This run uses the ASAP7 PDK with modified .lib files. The gates' delay, capacitance and power values were changed, so the results differ from those of the original ASAP7. The other PDK files (.lef, .gds, wire RC) are unchanged.

<file path="src/rtl/mem_arbiter_if.sv">
// mem_arbiter_if: one requester port of the memory arbiter.
// master = requester side, slave = arbiter side.
interface mem_arbiter_if;
   logic        req;
   logic        we;
   logic [31:0] addr;
   logic [31:0] wdata;
   logic        ack;
   logic [31:0] rdata;
   logic        err;

   modport master (
      output req, we, addr, wdata,
      input  ack, rdata, err
   );

   modport slave (
      input  req, we, addr, wdata,
      output ack, rdata, err
   );
endinterface

</file>
<file path="src/rtl/mem_arbiter.sv">
// mem_arbiter: shares DMEM and GPIO between two requesters via IDLE/ISSUE/RESP.
// Define MEM_ARB_RR_EN for round-robin grants; default is fixed p0 > p1.
module mem_arbiter #(
   parameter int ADDR_W   = 8,
   parameter int GPIO_BIT = 31
) (
   input  logic              clk,
   input  logic              rst,
   mem_arbiter_if.slave      p0,
   mem_arbiter_if.slave      p1,
   output logic [ADDR_W-1:0] mem_addr,
   output logic [31:0]       mem_wdata,
   output logic              mem_we,
   input  logic [31:0]       mem_q,
   output logic              gpio_we,
   output logic [31:0]       gpio_wdata,
   input  logic [31:0]       gpio_rdata,
   output logic              busy
);

   typedef enum logic [1:0] {
      IDLE  = 2'd0,
      ISSUE = 2'd1,
      RESP  = 2'd2
   } state_e;

   state_e            state_q, state_d;
   logic              owner_q, owner_d;
   logic              we_q, we_d;
   logic              sel_q, sel_d;
   logic              mis_q, mis_d;
   logic [ADDR_W-1:0] addr_q, addr_d;
   logic [31:0]       wdata_q, wdata_d;
   logic              mem_we_q, mem_we_d;
   logic              gpio_we_q, gpio_we_d;
   logic [31:0]       rd0_q, rd0_d;
   logic [31:0]       rd1_q, rd1_d;

   logic              grant1;
   logic              req_we;
   logic              req_sel;
   logic              req_mis;
   logic [ADDR_W-1:0] req_addr;
   logic [31:0]       req_wdata;
   logic [31:0]       resp_val;

`ifdef MEM_ARB_RR_EN
   logic              ptr_q, ptr_d;

   // ptr_q is the last granted port; on contention the other one wins
   assign grant1 = p1.req & (~p0.req | ~ptr_q);
`else
   assign grant1 = p1.req & ~p0.req;
`endif

   always_comb begin
      req_we    = grant1 ? p1.we : p0.we;
      req_wdata = grant1 ? p1.wdata : p0.wdata;
      req_addr  = grant1 ? p1.addr[ADDR_W+1:2]
                         : p0.addr[ADDR_W+1:2];
      req_sel   = grant1 ? p1.addr[GPIO_BIT]
                         : p0.addr[GPIO_BIT];
      req_mis   = grant1 ? (|p1.addr[1:0])
                         : (|p0.addr[1:0]);
   end

   assign resp_val = mis_q ? 32'h0
                   : (sel_q ? gpio_rdata : mem_q);

   always_comb begin
      state_d   = state_q;
      owner_d   = owner_q;
      we_d      = we_q;
      sel_d     = sel_q;
      mis_d     = mis_q;
      addr_d    = addr_q;
      wdata_d   = wdata_q;
      mem_we_d  = 1'b0;
      gpio_we_d = 1'b0;
      rd0_d     = rd0_q;
      rd1_d     = rd1_q;
`ifdef MEM_ARB_RR_EN
      ptr_d     = ptr_q;
`endif
      unique case (state_q)
         IDLE: begin
            if (p0.req | p1.req) begin
               owner_d   = grant1;
               we_d      = req_we;
               sel_d     = req_sel;
               mis_d     = req_mis;
               addr_d    = req_addr;
               wdata_d   = req_wdata;
               mem_we_d  = req_we & ~req_sel & ~req_mis;
               gpio_we_d = req_we & req_sel & ~req_mis;
`ifdef MEM_ARB_RR_EN
               ptr_d     = grant1;
`endif
               state_d   = ISSUE;
            end
         end
         ISSUE: begin
            state_d = RESP;
         end
         RESP: begin
            if (!we_q) begin
               if (owner_q) rd1_d = resp_val;
               else         rd0_d = resp_val;
            end
            state_d = IDLE;
         end
         default: begin
            state_d = IDLE;
         end
      endcase
   end

   always_ff @(posedge clk or negedge rst) begin
      if (!rst) begin
         state_q   <= IDLE;
         owner_q   <= 1'b0;
         we_q      <= 1'b0;
         sel_q     <= 1'b0;
         mis_q     <= 1'b0;
         addr_q    <= '0;
         wdata_q   <= 32'h0;
         mem_we_q  <= 1'b0;
         gpio_we_q <= 1'b0;
         rd0_q     <= 32'h0;
         rd1_q     <= 32'h0;
`ifdef MEM_ARB_RR_EN
         ptr_q     <= 1'b0;
`endif
      end else begin
         state_q   <= state_d;
         owner_q   <= owner_d;
         we_q      <= we_d;
         sel_q     <= sel_d;
         mis_q     <= mis_d;
         addr_q    <= addr_d;
         wdata_q   <= wdata_d;
         mem_we_q  <= mem_we_d;
         gpio_we_q <= gpio_we_d;
         rd0_q     <= rd0_d;
         rd1_q     <= rd1_d;
`ifdef MEM_ARB_RR_EN
         ptr_q     <= ptr_d;
`endif
      end
   end

   // read data is passed through during RESP, then held in rdN_q
   assign p0.ack   = (state_q == RESP) & ~owner_q;
   assign p1.ack   = (state_q == RESP) & owner_q;
   assign p0.err   = p0.ack & mis_q;
   assign p1.err   = p1.ack & mis_q;
   assign p0.rdata = (p0.ack & ~we_q) ? resp_val : rd0_q;
   assign p1.rdata = (p1.ack & ~we_q) ? resp_val : rd1_q;

   assign mem_addr   = addr_q;
   assign mem_wdata  = wdata_q;
   assign gpio_wdata = wdata_q;
   assign mem_we     = mem_we_q;
   assign gpio_we    = gpio_we_q;
   assign busy       = (state_q != IDLE);

endmodule

</file>
<file path="src/flat_wrapper.sv">
// flat-port wrapper written by rule: the top's interface ports become plain ports
module mem_arbiter_flat 
#(
   parameter int ADDR_W   = 8,
   parameter int GPIO_BIT = 31
)
  (clk, rst, mem_addr, mem_wdata, mem_we, mem_q, gpio_we, gpio_wdata, gpio_rdata, busy, p0_req, p0_we, p0_addr, p0_wdata, p0_ack, p0_rdata, p0_err, p1_req, p1_we, p1_addr, p1_wdata, p1_ack, p1_rdata, p1_err);
  mem_arbiter_if p0_i ();
  mem_arbiter_if p1_i ();
  input  logic clk;
  input  logic rst;
  output logic [ADDR_W-1:0] mem_addr;
  output logic [31:0] mem_wdata;
  output logic mem_we;
  input  logic [31:0] mem_q;
  output logic gpio_we;
  output logic [31:0] gpio_wdata;
  input  logic [31:0] gpio_rdata;
  output logic busy;
  input wire logic [$bits(p0_i.req)-1:0] p0_req;
  input wire logic [$bits(p0_i.we)-1:0] p0_we;
  input wire logic [$bits(p0_i.addr)-1:0] p0_addr;
  input wire logic [$bits(p0_i.wdata)-1:0] p0_wdata;
  output wire logic [$bits(p0_i.ack)-1:0] p0_ack;
  output wire logic [$bits(p0_i.rdata)-1:0] p0_rdata;
  output wire logic [$bits(p0_i.err)-1:0] p0_err;
  input wire logic [$bits(p1_i.req)-1:0] p1_req;
  input wire logic [$bits(p1_i.we)-1:0] p1_we;
  input wire logic [$bits(p1_i.addr)-1:0] p1_addr;
  input wire logic [$bits(p1_i.wdata)-1:0] p1_wdata;
  output wire logic [$bits(p1_i.ack)-1:0] p1_ack;
  output wire logic [$bits(p1_i.rdata)-1:0] p1_rdata;
  output wire logic [$bits(p1_i.err)-1:0] p1_err;
  assign p0_i.req = p0_req;
  assign p0_i.we = p0_we;
  assign p0_i.addr = p0_addr;
  assign p0_i.wdata = p0_wdata;
  assign p0_ack = p0_i.ack;
  assign p0_rdata = p0_i.rdata;
  assign p0_err = p0_i.err;
  assign p1_i.req = p1_req;
  assign p1_i.we = p1_we;
  assign p1_i.addr = p1_addr;
  assign p1_i.wdata = p1_wdata;
  assign p1_ack = p1_i.ack;
  assign p1_rdata = p1_i.rdata;
  assign p1_err = p1_i.err;
  mem_arbiter #(.ADDR_W(ADDR_W), .GPIO_BIT(GPIO_BIT)) u_core (.clk(clk), .rst(rst), .p0(p0_i), .p1(p1_i), .mem_addr(mem_addr), .mem_wdata(mem_wdata), .mem_we(mem_we), .mem_q(mem_q), .gpio_we(gpio_we), .gpio_wdata(gpio_wdata), .gpio_rdata(gpio_rdata), .busy(busy));
endmodule
</file>
<file path="config.mk">
export PLATFORM = asap7
export DESIGN_NAME = mem_arbiter_flat
export DESIGN_NICKNAME = d
export VERILOG_FILES = /design/src/rtl/mem_arbiter_if.sv /design/src/rtl/mem_arbiter.sv /design/src/flat_wrapper.sv
export SDC_FILE = /design/constraint.sdc
export NUM_CORES = 1
export LEC_CHECK = 0
export ABC_CLOCK_PERIOD_IN_PS = 254
export BC_NLDM_LIB_FILES = /design/modified/asap7sc7p5t_AO_RVT_FF_nldm_211120.lib /design/modified/asap7sc7p5t_INVBUF_RVT_FF_nldm_220122.lib /design/modified/asap7sc7p5t_OA_RVT_FF_nldm_211120.lib /design/modified/asap7sc7p5t_SIMPLE_RVT_FF_nldm_211120.lib /design/modified/asap7sc7p5t_SEQ_RVT_FF_nldm_220123.lib
export BUFFER_PORTS_ARGS = -buffer_cell BUFx2_ASAP7_75t_R
export CAP_MARGIN = 20
export CELL_PAD_IN_SITES_DETAIL_PLACEMENT = 0
export CELL_PAD_IN_SITES_GLOBAL_PLACEMENT = 1
export CORE_MARGIN = 2
export CORE_UTILIZATION = 30
export CORNER = BC
export DETAILED_ROUTE_END_ITERATION = 7
export PLACE_DENSITY_LB_ADDON = 0.15
export SLEW_MARGIN = 10
export SYNTH_ARGS = -nofsm -noshare
export SYNTH_HDL_FRONTEND = slang
export SYNTH_SLANG_ARGS = --single-unit
</file>
<file path="constraint.sdc">
# times in ps, capacitances in fF
create_clock -name clk -period 254 [get_ports clk]
set_input_delay 12.7 -clock clk [delete_from_list [all_inputs] [get_ports clk]]
set_output_delay 12.7 -clock clk [all_outputs]
set_load 1 [all_outputs]
</file>
<file path="asap7_excerpts/config.mk">
# Excerpt of asap7/config.mk
# A value set with ?= is a default, which the design's own settings replace.
export DONT_USE_CELLS          = *x1p*_ASAP7* *xp*_ASAP7*
export DONT_USE_CELLS          += SDF* ICG*
export MIN_ROUTING_LAYER       ?= M2
export MIN_CLK_ROUTING_LAYER   ?= M4
export MAX_ROUTING_LAYER       ?= M7
</file>
<file path="asap7_excerpts/tech.lef">
# Excerpt of asap7/lef/asap7_tech_1x_201209.lef
LAYER M2
  TYPE ROUTING ;
  DIRECTION HORIZONTAL ;
  WIDTH 0.018 ;
  PITCH 0.045 0.036 ;
END M2
LAYER M3
  TYPE ROUTING ;
  DIRECTION VERTICAL ;
  PITCH 0.036 ;
  WIDTH 0.018 ;
END M3
LAYER M4
  TYPE ROUTING ;
  DIRECTION HORIZONTAL ;
  PITCH 0.048 ;
  WIDTH 0.024 ;
END M4
LAYER M5
  TYPE ROUTING ;
  DIRECTION VERTICAL ;
  PITCH 0.048 ;
  WIDTH 0.024 ;
END M5
LAYER M6
  TYPE ROUTING ;
  DIRECTION HORIZONTAL ;
  PITCH 0.064 ;
  WIDTH 0.032 ;
END M6
LAYER M7
  TYPE ROUTING ;
  DIRECTION VERTICAL ;
  PITCH 0.064 ;
  WIDTH 0.032 ;
  TYPE ROUTING ;
  DIRECTION VERTICAL ;
END M7
# Excerpt of asap7/lef/asap7sc7p5t_28_R_1x_220121a.lef
SITE asap7sc7p5t
  CLASS CORE ;
  SIZE 0.054 BY 0.270 ;
END asap7sc7p5t
</file>
<file path="asap7_excerpts/setRC.tcl">
# Excerpt of asap7/setRC.tcl
# Resistance in kohm and capacitance in fF, per um of wire. Final timing uses extracted values instead.
set_layer_rc -layer M2 -resistance 4.62311E-02 -capacitance 1.84542E-01
set_layer_rc -layer M3 -resistance 3.63251E-02 -capacitance 1.53955E-01
set_layer_rc -layer M4 -resistance 2.03083E-02 -capacitance 1.89434E-01
set_layer_rc -layer M5 -resistance 1.93005E-02 -capacitance 1.71593E-01
set_layer_rc -layer M6 -resistance 1.18619E-02 -capacitance 1.76146E-01
set_layer_rc -layer M7 -resistance 1.25311E-02 -capacitance 1.47030E-01
set_wire_rc -signal -resistance 3.23151E-02 -capacitance 1.73323E-01
set_wire_rc -clock -resistance 5.13971E-02 -capacitance 1.44549E-01
</file>
<file path="asap7_excerpts/modified/cells.lib">
/* modified .lib (not the original values) */
/* An excerpt, not the whole library; the values are the modified ones that the flow read. Cells:
   for some kinds of gate, the type with the most instances after synthesis of run 1. It also covers
   part of the worst setup path after layout of run 1. Some of that path's arcs have their delay
   table, with only the index points near the path's slews and loads. Where several tables fit an
   arc's edges, the slowest sets its delay; tables that set no delay on this path are left out.
   Further tables are examples, with their first few index points only. Units and nominal
   conditions, the same in each file, are given once. Other cells, attributes and tables are
   omitted. */
/* /design/modified/asap7sc7p5t_AO_RVT_FF_nldm_211120.lib (modified) */
library (asap7sc7p5t_AO_RVT_FF_nldm_211120) {
  delay_model : table_lookup;
  capacitive_load_unit (1,ff);
  leakage_power_unit : "1pW";
  time_unit : "1ps";
  voltage_unit : "1V";
  input_threshold_pct_fall : 50;
  input_threshold_pct_rise : 50;
  nom_voltage : 0.77;
  output_threshold_pct_fall : 50;
  output_threshold_pct_rise : 50;
  slew_lower_threshold_pct_fall : 10;
  slew_lower_threshold_pct_rise : 10;
  slew_upper_threshold_pct_fall : 90;
  slew_upper_threshold_pct_rise : 90;
  lu_table_template (delay_template_7x7_x1) {
    variable_1 : input_net_transition;
    variable_2 : total_output_net_capacitance;
  }
  power_lut_template (power_template_7x7_x1) {
    variable_1 : input_transition_time;
    variable_2 : total_output_net_capacitance;
  }
  cell (AO21x1_ASAP7_75t_R) {
    area : 0.08748;
    leakage_power () {
      value : 110.72;
    }
    pin (Y) {
      direction : output;
      function : "(A1 * A2) + (B)";
      max_capacitance : 46.08;
      internal_power () {
        related_pin : "B";
        when : "(!A1 * !A2)";
        rise_power (power_template_7x7_x1) {
          index_1 ("5, 10, 20");
          index_2 ("0.72, 1.44");
          values ( \
            "0.0896854, 0.0939046", \
            "0.085379, 0.0888509", \
            "0.0828576, 0.0860047" \
          );
        }
      }
    }
    pin (A1) {
      direction : input;
      capacitance : 0.73781;
    }
    pin (A2) {
      direction : input;
      capacitance : 0.754666;
    }
    pin (B) {
      direction : input;
      capacitance : 0.755011;
    }
  }
  cell (AO21x2_ASAP7_75t_R) {
    area : 0.10206;
    pin (Y) {
      direction : output;
      function : "(A1 * A2) + (B)";
      max_capacitance : 92.16;
      timing () {
        related_pin : "B";
        timing_sense : positive_unate;
        timing_type : combinational;
        when : "(!A1 * A2)";
        cell_fall (delay_template_7x7_x1) {
          index_1 ("5, 10");
          index_2 ("1.44, 2.88");
          values ( \
            "18.3603, 20.8686", \
            "19.4986, 22.0156" \
          );
        }
      }
    }
    pin (A1) {
      direction : input;
      capacitance : 0.737366;
    }
    pin (A2) {
      direction : input;
      capacitance : 0.756314;
    }
    pin (B) {
      direction : input;
      capacitance : 0.756615;
    }
  }
}
/* /design/modified/asap7sc7p5t_INVBUF_RVT_FF_nldm_220122.lib (modified) */
library (asap7sc7p5t_INVBUF_RVT_FF_nldm_211120) {
  lu_table_template (delay_template_7x7_x1) {
    variable_1 : input_net_transition;
    variable_2 : total_output_net_capacitance;
  }
  cell (BUFx2_ASAP7_75t_R) {
    area : 0.0729;
    leakage_power () {
      value : 142.645;
    }
    pin (Y) {
      direction : output;
      function : "A";
      max_capacitance : 92.16;
      timing () {
        related_pin : "A";
        timing_sense : positive_unate;
        timing_type : combinational;
        cell_fall (delay_template_7x7_x1) {
          index_1 ("5, 10");
          index_2 ("1.44, 2.88");
          values ( \
            "8.57286, 9.98752", \
            "9.62112, 11.0369" \
          );
        }
      }
    }
    pin (A) {
      direction : input;
      capacitance : 0.732843;
    }
  }
  cell (INVx1_ASAP7_75t_R) {
    area : 0.04374;
    leakage_power () {
      value : 41.7487;
    }
    pin (Y) {
      direction : output;
      function : "!A";
      max_capacitance : 46.08;
      timing () {
        related_pin : "A";
        timing_sense : negative_unate;
        timing_type : combinational;
        cell_rise (delay_template_7x7_x1) {
          index_1 ("5, 10");
          index_2 ("0.72, 1.44");
          values ( \
            "3.14032, 4.33438", \
            "4.03397, 5.35117" \
          );
        }
      }
    }
    pin (A) {
      direction : input;
      capacitance : 0.813622;
    }
  }
}
/* /design/modified/asap7sc7p5t_OA_RVT_FF_nldm_211120.lib (modified) */
library (asap7sc7p5t_OA_RVT_FF_nldm_211120) {
  lu_table_template (delay_template_7x7_x1) {
    variable_1 : input_net_transition;
    variable_2 : total_output_net_capacitance;
  }
  cell (OA21x2_ASAP7_75t_R) {
    area : 0.10206;
    leakage_power () {
      value : 188.245;
    }
    pin (Y) {
      direction : output;
      function : "(A1 * B) + (A2 * B)";
      max_capacitance : 92.16;
      timing () {
        related_pin : "A1";
        timing_sense : positive_unate;
        timing_type : combinational;
        cell_rise (delay_template_7x7_x1) {
          index_1 ("5, 10, 20");
          index_2 ("1.44, 2.88, 5.76");
          values ( \
            "9.31026, 10.8166, 13.397", \
            "10.1802, 11.687, 14.2653", \
            "11.8481, 13.3394, 15.9124" \
          );
        }
      }
    }
    pin (A1) {
      direction : input;
      capacitance : 0.593623;
    }
    pin (A2) {
      direction : input;
      capacitance : 0.62255;
    }
    pin (B) {
      direction : input;
      capacitance : 0.610868;
    }
  }
}
/* /design/modified/asap7sc7p5t_SIMPLE_RVT_FF_nldm_211120.lib (modified) */
library (asap7sc7p5t_SIMPLE_RVT_FF_nldm_250407) {
  lu_table_template (delay_template_7x7) {
    variable_1 : input_net_transition;
    variable_2 : total_output_net_capacitance;
  }
  power_lut_template (power_template_7x7) {
    variable_1 : input_transition_time;
    variable_2 : total_output_net_capacitance;
  }
  cell (AND2x2_ASAP7_75t_R) {
    area : 0.08748;
    cell_leakage_power : 84.9922;
    leakage_power () {
      value : 84.9922;
    }
    pin (Y) {
      direction : output;
      function : "(A * B)";
      max_capacitance : 92.16;
      internal_power () {
        related_pin : "B";
        rise_power (power_template_7x7) {
          index_1 ("5, 10, 20");
          index_2 ("1.44, 2.88");
          values ( \
            "0.346484, 0.358055", \
            "0.341245, 0.351359", \
            "0.334652, 0.340907" \
          );
        }
      }
    }
    pin (A) {
      direction : input;
      capacitance : 0.520285;
    }
    pin (B) {
      direction : input;
      capacitance : 0.53085;
    }
  }
  cell (AND4x2_ASAP7_75t_R) {
    area : 0.11664;
    pin (Y) {
      direction : output;
      function : "(A * B * C * D)";
      max_capacitance : 92.16;
      timing () {
        related_pin : "D";
        timing_sense : positive_unate;
        timing_type : combinational;
        cell_rise (delay_template_7x7) {
          index_1 ("10, 20, 40, 80");
          index_2 ("23.04, 46.08");
          values ( \
            "32.7039, 49.2921", \
            "33.2587, 49.8609", \
            "34.2296, 50.8316", \
            "35.7769, 52.4264" \
          );
        }
      }
    }
    pin (A) {
      direction : input;
      capacitance : 0.6043;
    }
    pin (B) {
      direction : input;
      capacitance : 0.564551;
    }
    pin (C) {
      direction : input;
      capacitance : 0.562458;
    }
    pin (D) {
      direction : input;
      capacitance : 0.57877;
    }
  }
  cell (NAND2x1_ASAP7_75t_R) {
    area : 0.08748;
    cell_leakage_power : 108.074;
    leakage_power () {
      value : 108.074;
    }
    pin (Y) {
      direction : output;
      function : "(!A) + (!B)";
      max_capacitance : 46.08;
      timing () {
        related_pin : "A";
        timing_sense : negative_unate;
        timing_type : combinational;
        cell_rise (delay_template_7x7) {
          index_1 ("5, 10, 20");
          index_2 ("0.72, 1.44");
          values ( \
            "4.80806, 6.04946", \
            "5.82427, 7.07308", \
            "7.62247, 9.10836" \
          );
        }
      }
    }
    pin (A) {
      direction : input;
      capacitance : 1.30557;
    }
    pin (B) {
      direction : input;
      capacitance : 1.30747;
    }
  }
  cell (NOR2x1_ASAP7_75t_R) {
    area : 0.08748;
    cell_leakage_power : 74.7728;
    leakage_power () {
      value : 74.7728;
    }
    pin (Y) {
      direction : output;
      function : "(!A * !B)";
      max_capacitance : 46.08;
      timing () {
        related_pin : "B";
        timing_sense : negative_unate;
        timing_type : combinational;
        cell_fall (delay_template_7x7) {
          index_1 ("10, 20, 40, 80");
          index_2 ("0.72, 1.44");
          values ( \
            "5.17843, 6.62279", \
            "6.43151, 8.34135", \
            "8.11483, 10.5973", \
            "10.3417, 13.6079" \
          );
        }
      }
    }
    pin (A) {
      direction : input;
      capacitance : 1.26375;
    }
    pin (B) {
      direction : input;
      capacitance : 1.28086;
    }
  }
  cell (TIEHIx1_ASAP7_75t_R) {
    area : 0.04374;
    cell_leakage_power : 0.916737;
    leakage_power () {
      value : 0.916737;
    }
    pin (H) {
      direction : output;
      function : "1";
    }
  }
}
/* /design/modified/asap7sc7p5t_SEQ_RVT_FF_nldm_220123.lib (modified) */
library (asap7sc7p5t_SEQ_RVT_FF_nldm_220123) {
  lu_table_template (delay_template_7x7) {
    variable_1 : input_net_transition;
    variable_2 : total_output_net_capacitance;
  }
  power_lut_template (passive_power_template_7x1) {
    variable_1 : input_transition_time;
  }
  cell (DFFASRHQNx1_ASAP7_75t_R) {
    area : 0.37908;
    leakage_power () {
      value : 186.858;
    }
    pin (QN) {
      direction : output;
      function : "IQN";
      max_capacitance : 46.08;
      timing () {
        related_pin : "CLK";
        timing_sense : non_unate;
        timing_type : rising_edge;
        cell_rise (delay_template_7x7) {
          index_1 ("10, 20, 40");
          index_2 ("2.88, 5.76, 11.52");
          values ( \
            "30.135, 36.2309, 46.6259", \
            "31.8409, 37.9387, 48.3298", \
            "34.3157, 40.4131, 50.7999" \
          );
        }
      }
    }
    pin (CLK) {
      direction : input;
      capacitance : 0.493089;
      internal_power () {
        when : "(!D * !RESETN * !SETN * !QN)";
        rise_power (passive_power_template_7x1) {
          index_1 ("5, 10, 20");
          values ( \
            "0.23415, 0.230762, 0.22748" \
          );
        }
      }
    }
    pin (D) {
      direction : input;
      capacitance : 0.61096;
    }
    pin (RESETN) {
      direction : input;
      capacitance : 0.786851;
    }
    pin (SETN) {
      direction : input;
      capacitance : 1.14117;
    }
    ff (IQN,IQNN) {
      clear : "!SETN";
      clocked_on : "CLK";
      next_state : "!D";
      preset : "!RESETN";
    }
  }
}
</file>
The following results are with the modified .lib, not the original.
Use of the excerpt's cells after synthesis of run 1

Cells by type:

| cell type                     | count | area of all instances (µm²) |
|---|---|---|
| DFFASRHQNx1                   | 112   | 42.457 |
| AO21x1                        | 80    | 6.998 |
| AND2x2                        | 66    | 5.774 |
| NOR2x1                        | 65    | 5.686 |
| AO21x2                        | 59    | 6.022 |
| BUFx2                         | 53    | 3.864 |
| INVx1                         | 47    | 2.056 |
| OA21x2                        | 45    | 4.593 |
| NAND2x1                       | 44    | 3.849 |
| AND4x2                        | 2     | 0.233 |
| TIEHIx1                       | 1     | 0.044 |
| types not in the excerpt (11) | 79    | 8.835 |
| total                         | 653   | 90.411 |

Worst setup path after layout of run 1, arc by arc

Loads are pin plus wire capacitance. Wire resistance can move a delay away from a plain table lookup.

Path kind: register to output
Clock arrival at the launching flip-flop: 32.2 ps

Arcs:

| cell type   | pins      | edges        | input wire delay (ps) | input slew (ps) | fanout | output load (fF) | arc delay (ps) |
|---|---|---|---|---|---|---|---|
| DFFASRHQNx1 | CLK to QN | rise to rise | 0.0                   | 15.2            | 6      | 4.61             | 34.5 |
| AND4x2      | D to Y    | rise to rise | 0.3                   | 24.6            | 38     | 44.66            | 34.2 |
| BUFx3       | A to Y    | rise to rise | 24.7                  | 110.8           | 15     | 16.94            | 25.6 |
| NOR2x1      | B to Y    | rise to fall | 2.3                   | 26.9            | 1      | 0.82             | 7.3 |
| AO21x2      | B to Y    | fall to fall | 0.1                   | 7.9             | 2      | 1.68             | 19.4 |
| BUFx2       | A to Y    | fall to fall | 0.1                   | 9.1             | 1      | 1.50             | 9.4 |

Arrival time: 190.3 ps
Data required time: 241.3 ps
Slack: 51.0 ps

The following results are with the modified .lib, not the original.
==> impl_metrics.env, run 1 <==
export IMPL_clk_insertion_delay_late_ps=32
export IMPL_setup_violations=0
export IMPL_die_area_um2=456
export IMPL_flow_area_growth_from_synthesis_pct=32.2
export IMPL_status="finished with violations"
export IMPL_violations="hold timing"
export IMPL_critPathCaptureType="output pin"
export IMPL_cts_buffers=9
export IMPL_pre_cts_ws_ps=93.7
export IMPL_via_count=7187
export IMPL_drt_drc_violations_left=0
export IMPL_final_antenna_net_count=0
export IMPL_holdWs_ps=-1.07
export IMPL_worst_slew_pin_transition_ps=170
export IMPL_final_hold_violation_count=1
export IMPL_num_nets_final=1254
export IMPL_drt_first_pass_iters=3
export IMPL_tritoncts="done"
export IMPL_layout_commonest_cell="BUFx2"
export IMPL_drt_iter0_drc=133
export IMPL_cap_viol_max_count=0
export IMPL_timing_max_slew_rel_slack_pct=46.9
export IMPL_postLayoutSetupSlackWorst_ps=51.0
export IMPL_h_tree_levels=3
export IMPL_seq_area_frac_synth_pct=47.0
export IMPL_wire_per_inst_um=2.28
export IMPL_antennaDiodeCount=0
export IMPL_grt_start_max_net_pins=50
export IMPL_min_delay_path_class="input port to asynchronous set/reset pin"
export IMPL_viasPerCell=6.05
export IMPL_synth_seq_cells=112
export IMPL_floorplan_die_width_um=21.4
export IMPL_post_synth_instance_area_um2=90.4
export IMPL_synth_cells=653
export IMPL_slew_viol_final=0
export IMPL_design_area_um2=119
export IMPL_cp_max_fo=38
export IMPL_std_cell_rows=63
export IMPL_grt_setup_unrepaired="false"
export IMPL_cts_root_buf="BUFx4"
export IMPL_cp_required_ps=241
export IMPL_grt_remaining_overflow=0
export IMPL_tritoncts_num_sinks=112
export IMPL_synthesis_yosys_warnings=1
export IMPL_power_static_leakage_nw=80.2
export IMPL_achievable_frequency_mhz=4930
export IMPL_floorplan_core_area_um2=294
export IMPL_setup_buffers_after_cts=0
export IMPL_synth_largest_area_cell="DFFASRHQNx1"
export IMPL_ys_types=22
export IMPL_arrival_ps=190
export IMPL_grt_total_usage_pct=6.95
export IMPL_post_route_cells_drive_above_1_share_pct=51.9
export IMPL_yosys_area_top_type_share_pct=47.0
export IMPL_post_route_min_period_ps=203
export IMPL_vdd_ir_drop_max_mv=5.92
export IMPL_worst_setup_path_type="flip-flop to output pin"
export IMPL_cts_resized=0
export IMPL_syn_mean_instance_area_um2=0.138
export IMPL_clk_pin_slew_worst_paths_ps=15
export IMPL_synth_top_cells_by_area="DFFASRHQNx1 47%, AO21x1 7.7%, AO21x2 6.7%"
export IMPL_dp_hpwl_um=2090
export IMPL_cts_path_max_buffers=2
export IMPL_most_frequent_cells_in_the_layout="350 x BUFx2, 112 x DFFASRHQNx1, 112 x TIEHIx1"
export IMPL_post_layout_nonfiller_instances=1187
export IMPL_timing_critical_path_from_type="flip-flop"
export IMPL_gp_congestion=0.549
export IMPL_dp_cells=1121
export IMPL_routed_wl_um=2710
export IMPL_grt_first_pass_wirelength_um=3980
export IMPL_ys_flop_type="DFFASRHQNx1"
export IMPL_fin_setup_tns_ps=0
export IMPL_initial_utilization_pct=30.8
export IMPL_ys_async_sr_fraction_pct=100
export IMPL_placed_area_um2=114
export IMPL_power_per_cell_area_nw_per_um2=27600
export IMPL_post_route_period_util_pct=79.9
export IMPL_first_global_vias=6686
export IMPL_ios=341
export IMPL_portBuffers=298
export IMPL_chipHeight_um=21.4
export IMPL_clock_skew_final_ps=2.46
-- per-stage QoR --
step	hold WS [ps]	utilization [%]	power [mW]
floorplan	2.05	-	2.40
global placement	27.2	38.8	2.93
detailed placement	27.4	38.8	2.93
CTS	0.363	40.5	3.35
global route	0.277	40.6	3.47
finish	-1.07	40.6	3.29
-- timing repair --
action	in CTS	in global routing
hold buffers	42	8
endpoints found under the setup margin	0	0
endpoints found under the hold margin	40	8
-- sequential cells by signal, indices dropped and copies added, names as in the netlist --
register,cells
u_core.mem_we,1
u_core.rd0_q,32
u_core.sel_q,1
u_core.we_q,1
u_core.mis_q,1
u_core.owner_q,1
u_core.gpio_we,1
u_core.mem_addr,8
u_core.gpio_wdata,32
u_core.state_q,2
u_core.rd1_q,32
-- report_power, final --
| group | switching, mW | leakage, nW | internal [mW] |
|---|---|---|---|
| logic | 0.964 | 65.6 | 0.956 |
| registers | 0.237 | 12.3 | 0.744 |
| clock network | 0.233 | 2.33 | 0.161 |
-- critical path: stages, from the launching register on --
cell and delay [ps]:
DFFASRHQNx1 34, AND4x2 34, BUFx3 26, NOR2x1 7
AO21x2 19, BUFx2 9
-- synthesized netlist by cell type (3+ instances only) --
master and number:
AND3x1 44, AO21x2 59, BUFx3 8, NOR2x1 65, BUFx12f 8, BUFx2 53
INVx2 3, NAND2x1 44, DFFASRHQNx1 112, OA21x2 45, BUFx6f 6, AND2x2 66
INVx1 47, AO21x1 80, AOI21x1 3
-- metal layers --
metal / wire length (um) / part of all wire (%) / global-route usage, % / vias to the layer above
M7: 0 / 0 / 0 / -
M6: 0 / 0 / 0 / 0
M5: 173 / 6.4 / 2.73 / 2
M4: 336 / 12 / 4.47 / 180
M3: 1130 / 42 / 12.2 / 444
M2: 1060 / 39 / 15.0 / 3794
M1: - / - / - / 2767
-- cells by family (layout without fill, tap and decap cells) --
| logic type | after synthesis | after routing | synth area share [%] |
|---|---|---|---|
| other | 1 | 112 | 0.0484 |
| flip-flops | 112 | 112 | 47.0 |
| AO/OA/AOI/OAI | 188 | 188 | 20.0 |
| AND/OR/NAND/NOR | 224 | 224 | 21.8 |
| buffers and inverters | 128 | 425 | 11.2 |
-- final cells by class --
type | count | area [um2]
Sequential cell | 112 | 42.5
Multi-Input combinational cell | 412 | 37.8
Fill cell | 1612 | 174
Clock buffer | 12 | 1.50
Inverter | 51 | 2.32
Timing Repair Buffer | 358 | 26.5
Clock inverter | 4 | 0.335
Tie cell | 112 | 4.90
Tap cell | 126 | 3.67
-- path summary, 6_finish.rpt --
kind,from,end,slack (ps),depth (start not counted)
min in group clk,p1_wdata[23],u_core.gpio_wdata[23]$_DFFE_PN0P_,2,4
hold reg to reg,u_core.state_q[0]$_DFFE_PN0P_,u_core.state_q[1]$_DFFE_PN0P_,29,1
setup reg to reg,u_core.state_q[0]$_DFFE_PN0P_,u_core.rd0_q[19]$_DFFE_PN0P_,102,4
hold / removal,rst,u_core.rd1_q[13]$_DFFE_PN0P_,-1,1
max in group asynchronous,rst,u_core.gpio_wdata[4]$_DFFE_PN0P_,216,1
setup / recovery,u_core.state_q[0]$_DFFE_PN0P_,p0_rdata[12],51,5
No activity file was read; power rests on OpenSTA's default activity.
==> run 2, diff against run 1 <==
ABC_AREA = 1   (was not set)
ABC_CLOCK_PERIOD_IN_PS = 165   (was 254)
clock period = 165 ps   (was 254 ps; I/O delays follow)
The following results are with the modified .lib, not the original.
==> impl_metrics.env, run 2 <==
export IMPL_post_route_min_period_ps=161
export IMPL_slew_viol_final=0
export IMPL_num_nets_final=1624
export IMPL_clk_pin_slew_worst_paths_ps=15
export IMPL_gp_congestion=0.550
export IMPL_most_frequent_cells_in_the_layout="590 x BUFx2, 179 x OAI21x1, 156 x NAND2x1"
export IMPL_design_area_um2=150
export IMPL_crit_chain="AND4x1 -> BUFx6f -> NAND2x1 -> OAI21x1 -> BUFx2"
export IMPL_grt_remaining_overflow=0
export IMPL_wire_per_inst_um=1.91
export IMPL_h_tree_levels=3
export IMPL_cp_max_fo=32
export IMPL_sw_frac_of_total_pct=47.8
export IMPL_synth_seq_cells=112
export IMPL_pwr_share_clk_pct=10.2
export IMPL_synth_cells=769
export IMPL_crit_slowest_cell="DFFASRHQNx1"
export IMPL_grt_start_max_net_pins=41
export IMPL_antennaDiodeCount=0
export IMPL_min_delay_path_class="input port to flip-flop"
export IMPL_seq_area_frac_synth_pct=42.2
export IMPL_fillerInstances=1867
export IMPL_timing_max_slew_rel_slack_pct=76.6
export IMPL_seq_power_share_pct=22.4
export IMPL_ys_types=20
export IMPL_ys_flop_type="DFFASRHQNx1"
export IMPL_synth_top_cells_by_count="179 x OAI21x1, 156 x NAND2x1, 116 x INVx1, 112 x DFFASRHQNx1, 67 x NOR2x1"
export IMPL_power_per_cell_area_nw_per_um2=40400
export IMPL_layout_commonest_cell="BUFx2"
export IMPL_setup_violations=0
export IMPL_cap_viol_max_count=0
export IMPL_floorplan_die_width_um=22.3
export IMPL_pre_cts_ws_ps=41.4
export IMPL_final_antenna_net_count=0
export IMPL_initial_utilization_pct=30.5
export IMPL_cp_num_buf_inv=2
export IMPL_status="finished clean"
export IMPL_syn_mean_instance_area_um2=0.131
export IMPL_final_seq_area_um2=42.5
export IMPL_crit_path_max_incr_delay_ps=38
export IMPL_routed_wl_um=2990
export IMPL_synth_largest_area_cell="DFFASRHQNx1"
export IMPL_std_cell_rows=67
export IMPL_drt_iter0_drc=110
export IMPL_worst_slew_pin_transition_ps=74.9
export IMPL_post_synth_instance_area_um2=101
export IMPL_share_of_the_synthesized_area_in_compound_gates_ao_oa_aoi_oai_pct=20.9
export IMPL_synth_xor_xnor_area_share_pct=0
export IMPL_synth_fa_ha_area_share_pct=0
export IMPL_multi_input_combinational_cell_area_um2=45.4
export IMPL_final_hold_violation_count=0
export IMPL_achievable_frequency_mhz=6210
export IMPL_power_net_switching_mw=2.90
export IMPL_ys_async_sr_fraction_pct=100
export IMPL_internal_power_mw=3.16
export IMPL_dp_hpwl_um=2300
export IMPL_clk_insertion_delay_late_ps=34
export IMPL_ios=341
export IMPL_clock_skew_final_ps=3.81
export IMPL_placed_area_um2=127
export IMPL_viasPerCell=5.44
export IMPL_via_count=8513
export IMPL_cp_required_ps=157
export IMPL_vdd_ir_drop_max_mv=10.4
export IMPL_grt_total_usage_pct=7.24
export IMPL_holdWs_ps=1.86
export IMPL_share_comb_of_total_power_pct=67.4
export IMPL_grt_setup_unrepaired="true"
export IMPL_reg2reg_setup_slack_ps=38
export IMPL_postLayoutSetupSlackWorst_ps=3.94
export IMPL_die_area_um2=498
export IMPL_portBuffers=298
export IMPL_yosys_area_top_type_share_pct=42.2
export IMPL_cts_root_buf="BUFx4"
export IMPL_most_common_cell_in_the_netlist="OAI21x1"
export IMPL_synth_top_cells_by_area="DFFASRHQNx1 42%, OAI21x1 21%, NAND2x1 14%"
export IMPL_yosys_area_share_simple_pct=24.2
export IMPL_post_route_cells_drive_above_1_share_pct=48.0
export IMPL_flow_area_growth_from_synthesis_pct=48.9
export IMPL_synthesis_yosys_warnings=1
export IMPL_critPathTopFamily="flip-flops"
export IMPL_timing_critical_path_from_type="flip-flop"
export IMPL_drt_first_pass_iters=3
export IMPL_floorplan_core_area_um2=330
export IMPL_synth_comb_area_leader="simple AND/OR/NAND/NOR gates"
export IMPL_utilization_pct=45.4
export IMPL_tritoncts_num_sinks=112
export IMPL_post_route_period_util_pct=97.6
export IMPL_cts_path_max_buffers=2
export IMPL_arrival_ps=153
export IMPL_power_static_leakage_nw=108
export IMPL_cts_buffers=9
export IMPL_chipHeight_um=22.3
export IMPL_tritoncts="done"
export IMPL_critPathCaptureType="output pin"
export IMPL_first_global_vias=8251
export IMPL_drt_drc_violations_left=0
export IMPL_grt_first_pass_wirelength_um=4580
export IMPL_worst_setup_path_type="flip-flop to output pin"
-- run 2: cell types whose count changed after synthesis, sizes merged --
cell   previous run  this run
OAI21             1       179
NOR2             65        67
OA21             45         2
AND3             44         2
NAND2            45       158
AND4              4         1
AOI21             3         0
AND2             66        48
INV              51       120
BUF              77        79
AO21            139         0
-- run 2: worst register-to-register path, stage delays in order (launching register included) --
cell and delay (ps):
DFFASRHQNx1 34, AND2x4 11, OAI21x1 15, BUFx6f 16, BUFx3 26, OAI21x1 9
BUFx2 8
-- run 2: power by group through the flow --
| stage | logic [mW] | clock network, mW | registers (mW) |
|---|---|---|---|
| after floorplan | 2.56 | 0 | 1.36 |
| after global placement | 3.52 | 0 | 1.38 |
| after detailed placement | 3.52 | 0 | 1.38 |
| after CTS | 4.06 | 0.644 | 1.37 |
| after global routing | 4.34 | 0.668 | 1.38 |
| final | 4.08 | 0.619 | 1.36 |
-- run 2: routing by layer --
metal	track usage (%)	wire (um)	part of all wire (%)
M3	13.9	1370	46
M4	4.22	326	11
M5	3.17	199	6.7
M2	14.3	1100	37
M6	0	0	0
M7	0	0	0
-- run 2: what timing repair did --
item	in CTS	in global routing
hold buffers	255	35
endpoints found under the setup margin	0	38
setup buffers	0	2
gates resized for setup	0	5
hold endpoints to repair	128	29
-- run 2: logic make-up after synthesis --
group,Yosys count
other,1
AOI/OAI and AO/OA,181
buffers and inverters,199
DFF,112
and+or+nand+nor,276
-- run 2: cell type report --
cell class | instances | area share (%)
tap | 134 | 2.61
tie | 112 | 3.27
inverter | 120 | 3.59
multi-input combinational | 457 | 30.3
timing repair buffer | 614 | 30.6
sequential | 112 | 28.3
clock buffer | 16 | 1.26
-- run 2: per-stage QoR --
step / std cells / power (mW) / TNS (ps)
floorplan: 880 / 3.92 / 0
global placement: 1257 / 4.90 / 0
detailed placement: 1257 / 4.90 / 0
CTS: 1528 / 6.07 / 0
global route: 1565 / 6.39 / -3.13
finish: 1565 / 6.05 / 0
-- run 2: final timing paths --
path | start | endpoint | depth (start not counted)
max | u_core.we_q$_DFFE_PN0P_ | p1_rdata[4] | 5
min | gpio_rdata[3] | u_core.rd0_q[3]$_DFFE_PN0P_ | 6
min reg2reg | u_core.rd1_q[30]$_DFFE_PN0P_ | u_core.rd1_q[30]$_DFFE_PN0P_ | 1
max reg2reg | u_core.state_q[0]$_DFFE_PN0P_ | u_core.gpio_wdata[0]$_DFFE_PN0P_ | 6
min in group asynchronous | rst | u_core.rd1_q[21]$_DFFE_PN0P_ | 5
max in group asynchronous | rst | u_core.rd1_q[10]$_DFFE_PN0P_ | 5
==> run 3, diff against run 2 <==
CELL_PAD_IN_SITES_DETAIL_PLACEMENT = 1   (was 0)
CELL_PAD_IN_SITES_GLOBAL_PLACEMENT = 2   (was 1)
CORE_ASPECT_RATIO = 1.5   (was not set)
CORE_UTILIZATION = 27   (was 30)
The following results are with the modified .lib, not the original.
==> impl_metrics.env, run 3 (synthesis results as in run 2) <==
export IMPL_cts_resized=0
export IMPL_worst_slew_pin_transition_ps=119
export IMPL_std_cell_rows=86
export IMPL_cp_max_fo=17
export IMPL_post_layout_nonfiller_instances=1551
export IMPL_fillerInstances=2526
export IMPL_grt_first_pass_wirelength_um=4830
export IMPL_drt_first_pass_iters=3
export IMPL_initial_utilization_pct=27.7
export IMPL_vdd_ir_drop_max_mv=10.2
export IMPL_floorplan_core_area_um2=364
export IMPL_worst_setup_path_type="flip-flop to output pin"
export IMPL_setup_violations=0
export IMPL_min_delay_path_class="input port to flip-flop"
export IMPL_grt_total_usage_pct=7.05
export IMPL_final_hold_violation_count=0
export IMPL_wl_m2_um=1220
export IMPL_achievable_frequency_mhz=6380
export IMPL_h_tree_levels=3
export IMPL_sw_frac_of_total_pct=47.7
export IMPL_clock_skew_final_ps=2.25
export IMPL_fin_setup_tns_ps=0
export IMPL_timing_max_slew_rel_slack_pct=62.8
export IMPL_rr_startpoint="u_core.state_q[0]$_DFFE_PN0P_"
export IMPL_chipHeight_um=27.6
export IMPL_cts_root_buf="BUFx8"
export IMPL_drt_drc_violations_left=0
export IMPL_power_per_cell_area_nw_per_um2=41500
export IMPL_num_nets_final=1572
export IMPL_route_m3_wl_um=1340
export IMPL_top_layer_used="M5"
export IMPL_cp_required_ps=157
export IMPL_arrival_ps=148
export IMPL_share_comb_of_total_power_pct=65.0
export IMPL_critPathTopFamily="simple AND/OR/NAND/NOR gates"
export IMPL_timing_critical_path_from_type="flip-flop"
export IMPL_routed_wl_um=3160
export IMPL_cts_path_max_buffers=2
export IMPL_crit_path_max_incr_delay_ps=30
export IMPL_dr_wl_m4_um=443
export IMPL_critical_path_startpoint="u_core.state_q[1]$_DFFE_PN0P_"
export IMPL_post_route_period_util_pct=94.9
export IMPL_gp_congestion=0.530
export IMPL_pwr_share_clk_pct=12.8
export IMPL_utilization_pct=40.6
export IMPL_slew_viol_final=0
export IMPL_floorplan_die_width_um=19.8
export IMPL_grt_remaining_overflow=0
export IMPL_dp_hpwl_um=2430
export IMPL_critPathCaptureType="output pin"
export IMPL_clk_pin_slew_worst_paths_ps=10
export IMPL_cts_buffers=9
export IMPL_viasPerCell=5.48
export IMPL_post_route_cells_drive_above_1_share_pct=46.0
export IMPL_wire_per_inst_um=2.03
export IMPL_grt_setup_unrepaired="false"
export IMPL_most_frequent_cells_in_the_layout="534 x BUFx2, 179 x OAI21x1, 156 x NAND2x1"
export IMPL_flow_area_growth_from_synthesis_pct=46.7
export IMPL_die_area_um2=546
export IMPL_antennaDiodeCount=0
export IMPL_tritoncts_num_sinks=112
export IMPL_crit_chain="INVx2 -> AND3x1 -> NAND2x2 -> BUFx3 -> OAI21x1 -> BUFx2"
export IMPL_holdCritStartpoint="gpio_rdata[1]"
export IMPL_power_net_switching_mw=2.93
export IMPL_dp_cells=1299
export IMPL_cap_viol_max_count=0
export IMPL_clk_insertion_delay_late_ps=29
export IMPL_portBuffers=298
export IMPL_final_antenna_net_count=0
export IMPL_crit_slowest_cell="DFFASRHQNx1"
export IMPL_seq_power_share_pct=22.2
export IMPL_grt_start_max_net_pins=48
export IMPL_cp_num_buf_inv=3
export IMPL_first_global_vias=8506
export IMPL_status="finished clean"
export IMPL_post_route_min_period_ps=157
export IMPL_layout_commonest_cell="BUFx2"
export IMPL_internal_power_mw=3.21
export IMPL_power_static_leakage_nw=105
export IMPL_tritoncts="done"
export IMPL_ios=341
export IMPL_drt_iter0_drc=79
export IMPL_via_count=8496
-- run 3: cell types whose count changed in the layout (fill, tap and decap cells not counted), moves of 2 or more --
cell,before,now
BUFx2,590,534
BUFx4,9,0
BUFx8,1,9
BUFx3,13,19
BUFx5,3,1
BUFx6f,11,9
INVx2,1,3
INVx3,1,3
-- run 3: path summary, 6_finish.rpt --
check / endpoint / slack (ps) / cells after the start
hold / removal: u_core.rd1_q[1]$_DFFE_PN0P_ / 3 / 5
min in group asynchronous: u_core.gpio_wdata[13]$_DFFE_PN0P_ / 6 / 3
max in group asynchronous: u_core.mem_addr[4]$_DFFE_PN0P_ / 115 / 4
setup reg to reg: u_core.mem_addr[1]$_DFFE_PN0P_ / 23 / 6
setup / recovery: p0_rdata[15] / 8 / 6
hold reg to reg: u_core.rd1_q[6]$_DFFE_PN0P_ / 22 / 1
-- run 3: layout make-up --
cell class / count / area [um2] / area share, %
repair buffers: 562 / 41.9 / 28.4
inverters: 120 / 5.35 / 3.62
clock inverters: 4 / 0.292 / 0.197
clock buffers: 12 / 2.36 / 1.60
multi-input cells: 457 / 45.4 / 30.8
flip-flops and latches: 112 / 42.5 / 28.7
tie cells: 112 / 4.90 / 3.32
well taps: 172 / 5.02 / 3.40
-- run 3: stage by stage --
step                      total power, mW  hold slack (ps)  instance area (um2)  setup slack (ps)
after floorplan                      3.92            -2.40                  106              69.9
after global placement               4.91             21.8                  128              43.6
after detailed placement             4.92             22.0                  128              42.9
after CTS                            6.24           0.0721                  148              8.51
after global routing                 6.48             1.42                  148             0.778
final                                6.13             2.51                  148              8.35
-- run 3: layer usage --
layer | track usage [%] | vias up
M6 | 0 | 0
M1 | - | 3393
M4 | 4.90 | 130
M2 | 14.6 | 4522
M7 | 0 | -
M3 | 12.9 | 451
M5 | 2.47 | 0
-- run 3: tightest hold or removal path, delay by kind of cell --
family | cells | cell delay, ps
buffers and inverters | 1 | 7
AOI/OAI and AO/OA | 2 | 8
and+or+nand+nor | 2 | 14
-- run 3: power groups by stage --
stage | Sequential (mW) | Combinational [mW] | Clock [mW]
6_report | 1.36 | 3.99 | 0.786
5_1_grt | 1.39 | 4.26 | 0.836
2_1_floorplan | 1.36 | 2.56 | 0
4_1_cts | 1.37 | 4.06 | 0.811
3_3_place_gp | 1.37 | 3.54 | 0
3_5_place_dp | 1.38 | 3.55 | 0
-- run 3: repair_timing --
item,CTS,global route
hold buffers,236,0
endpoints found under the hold margin,132,0
setup buffers,0,0
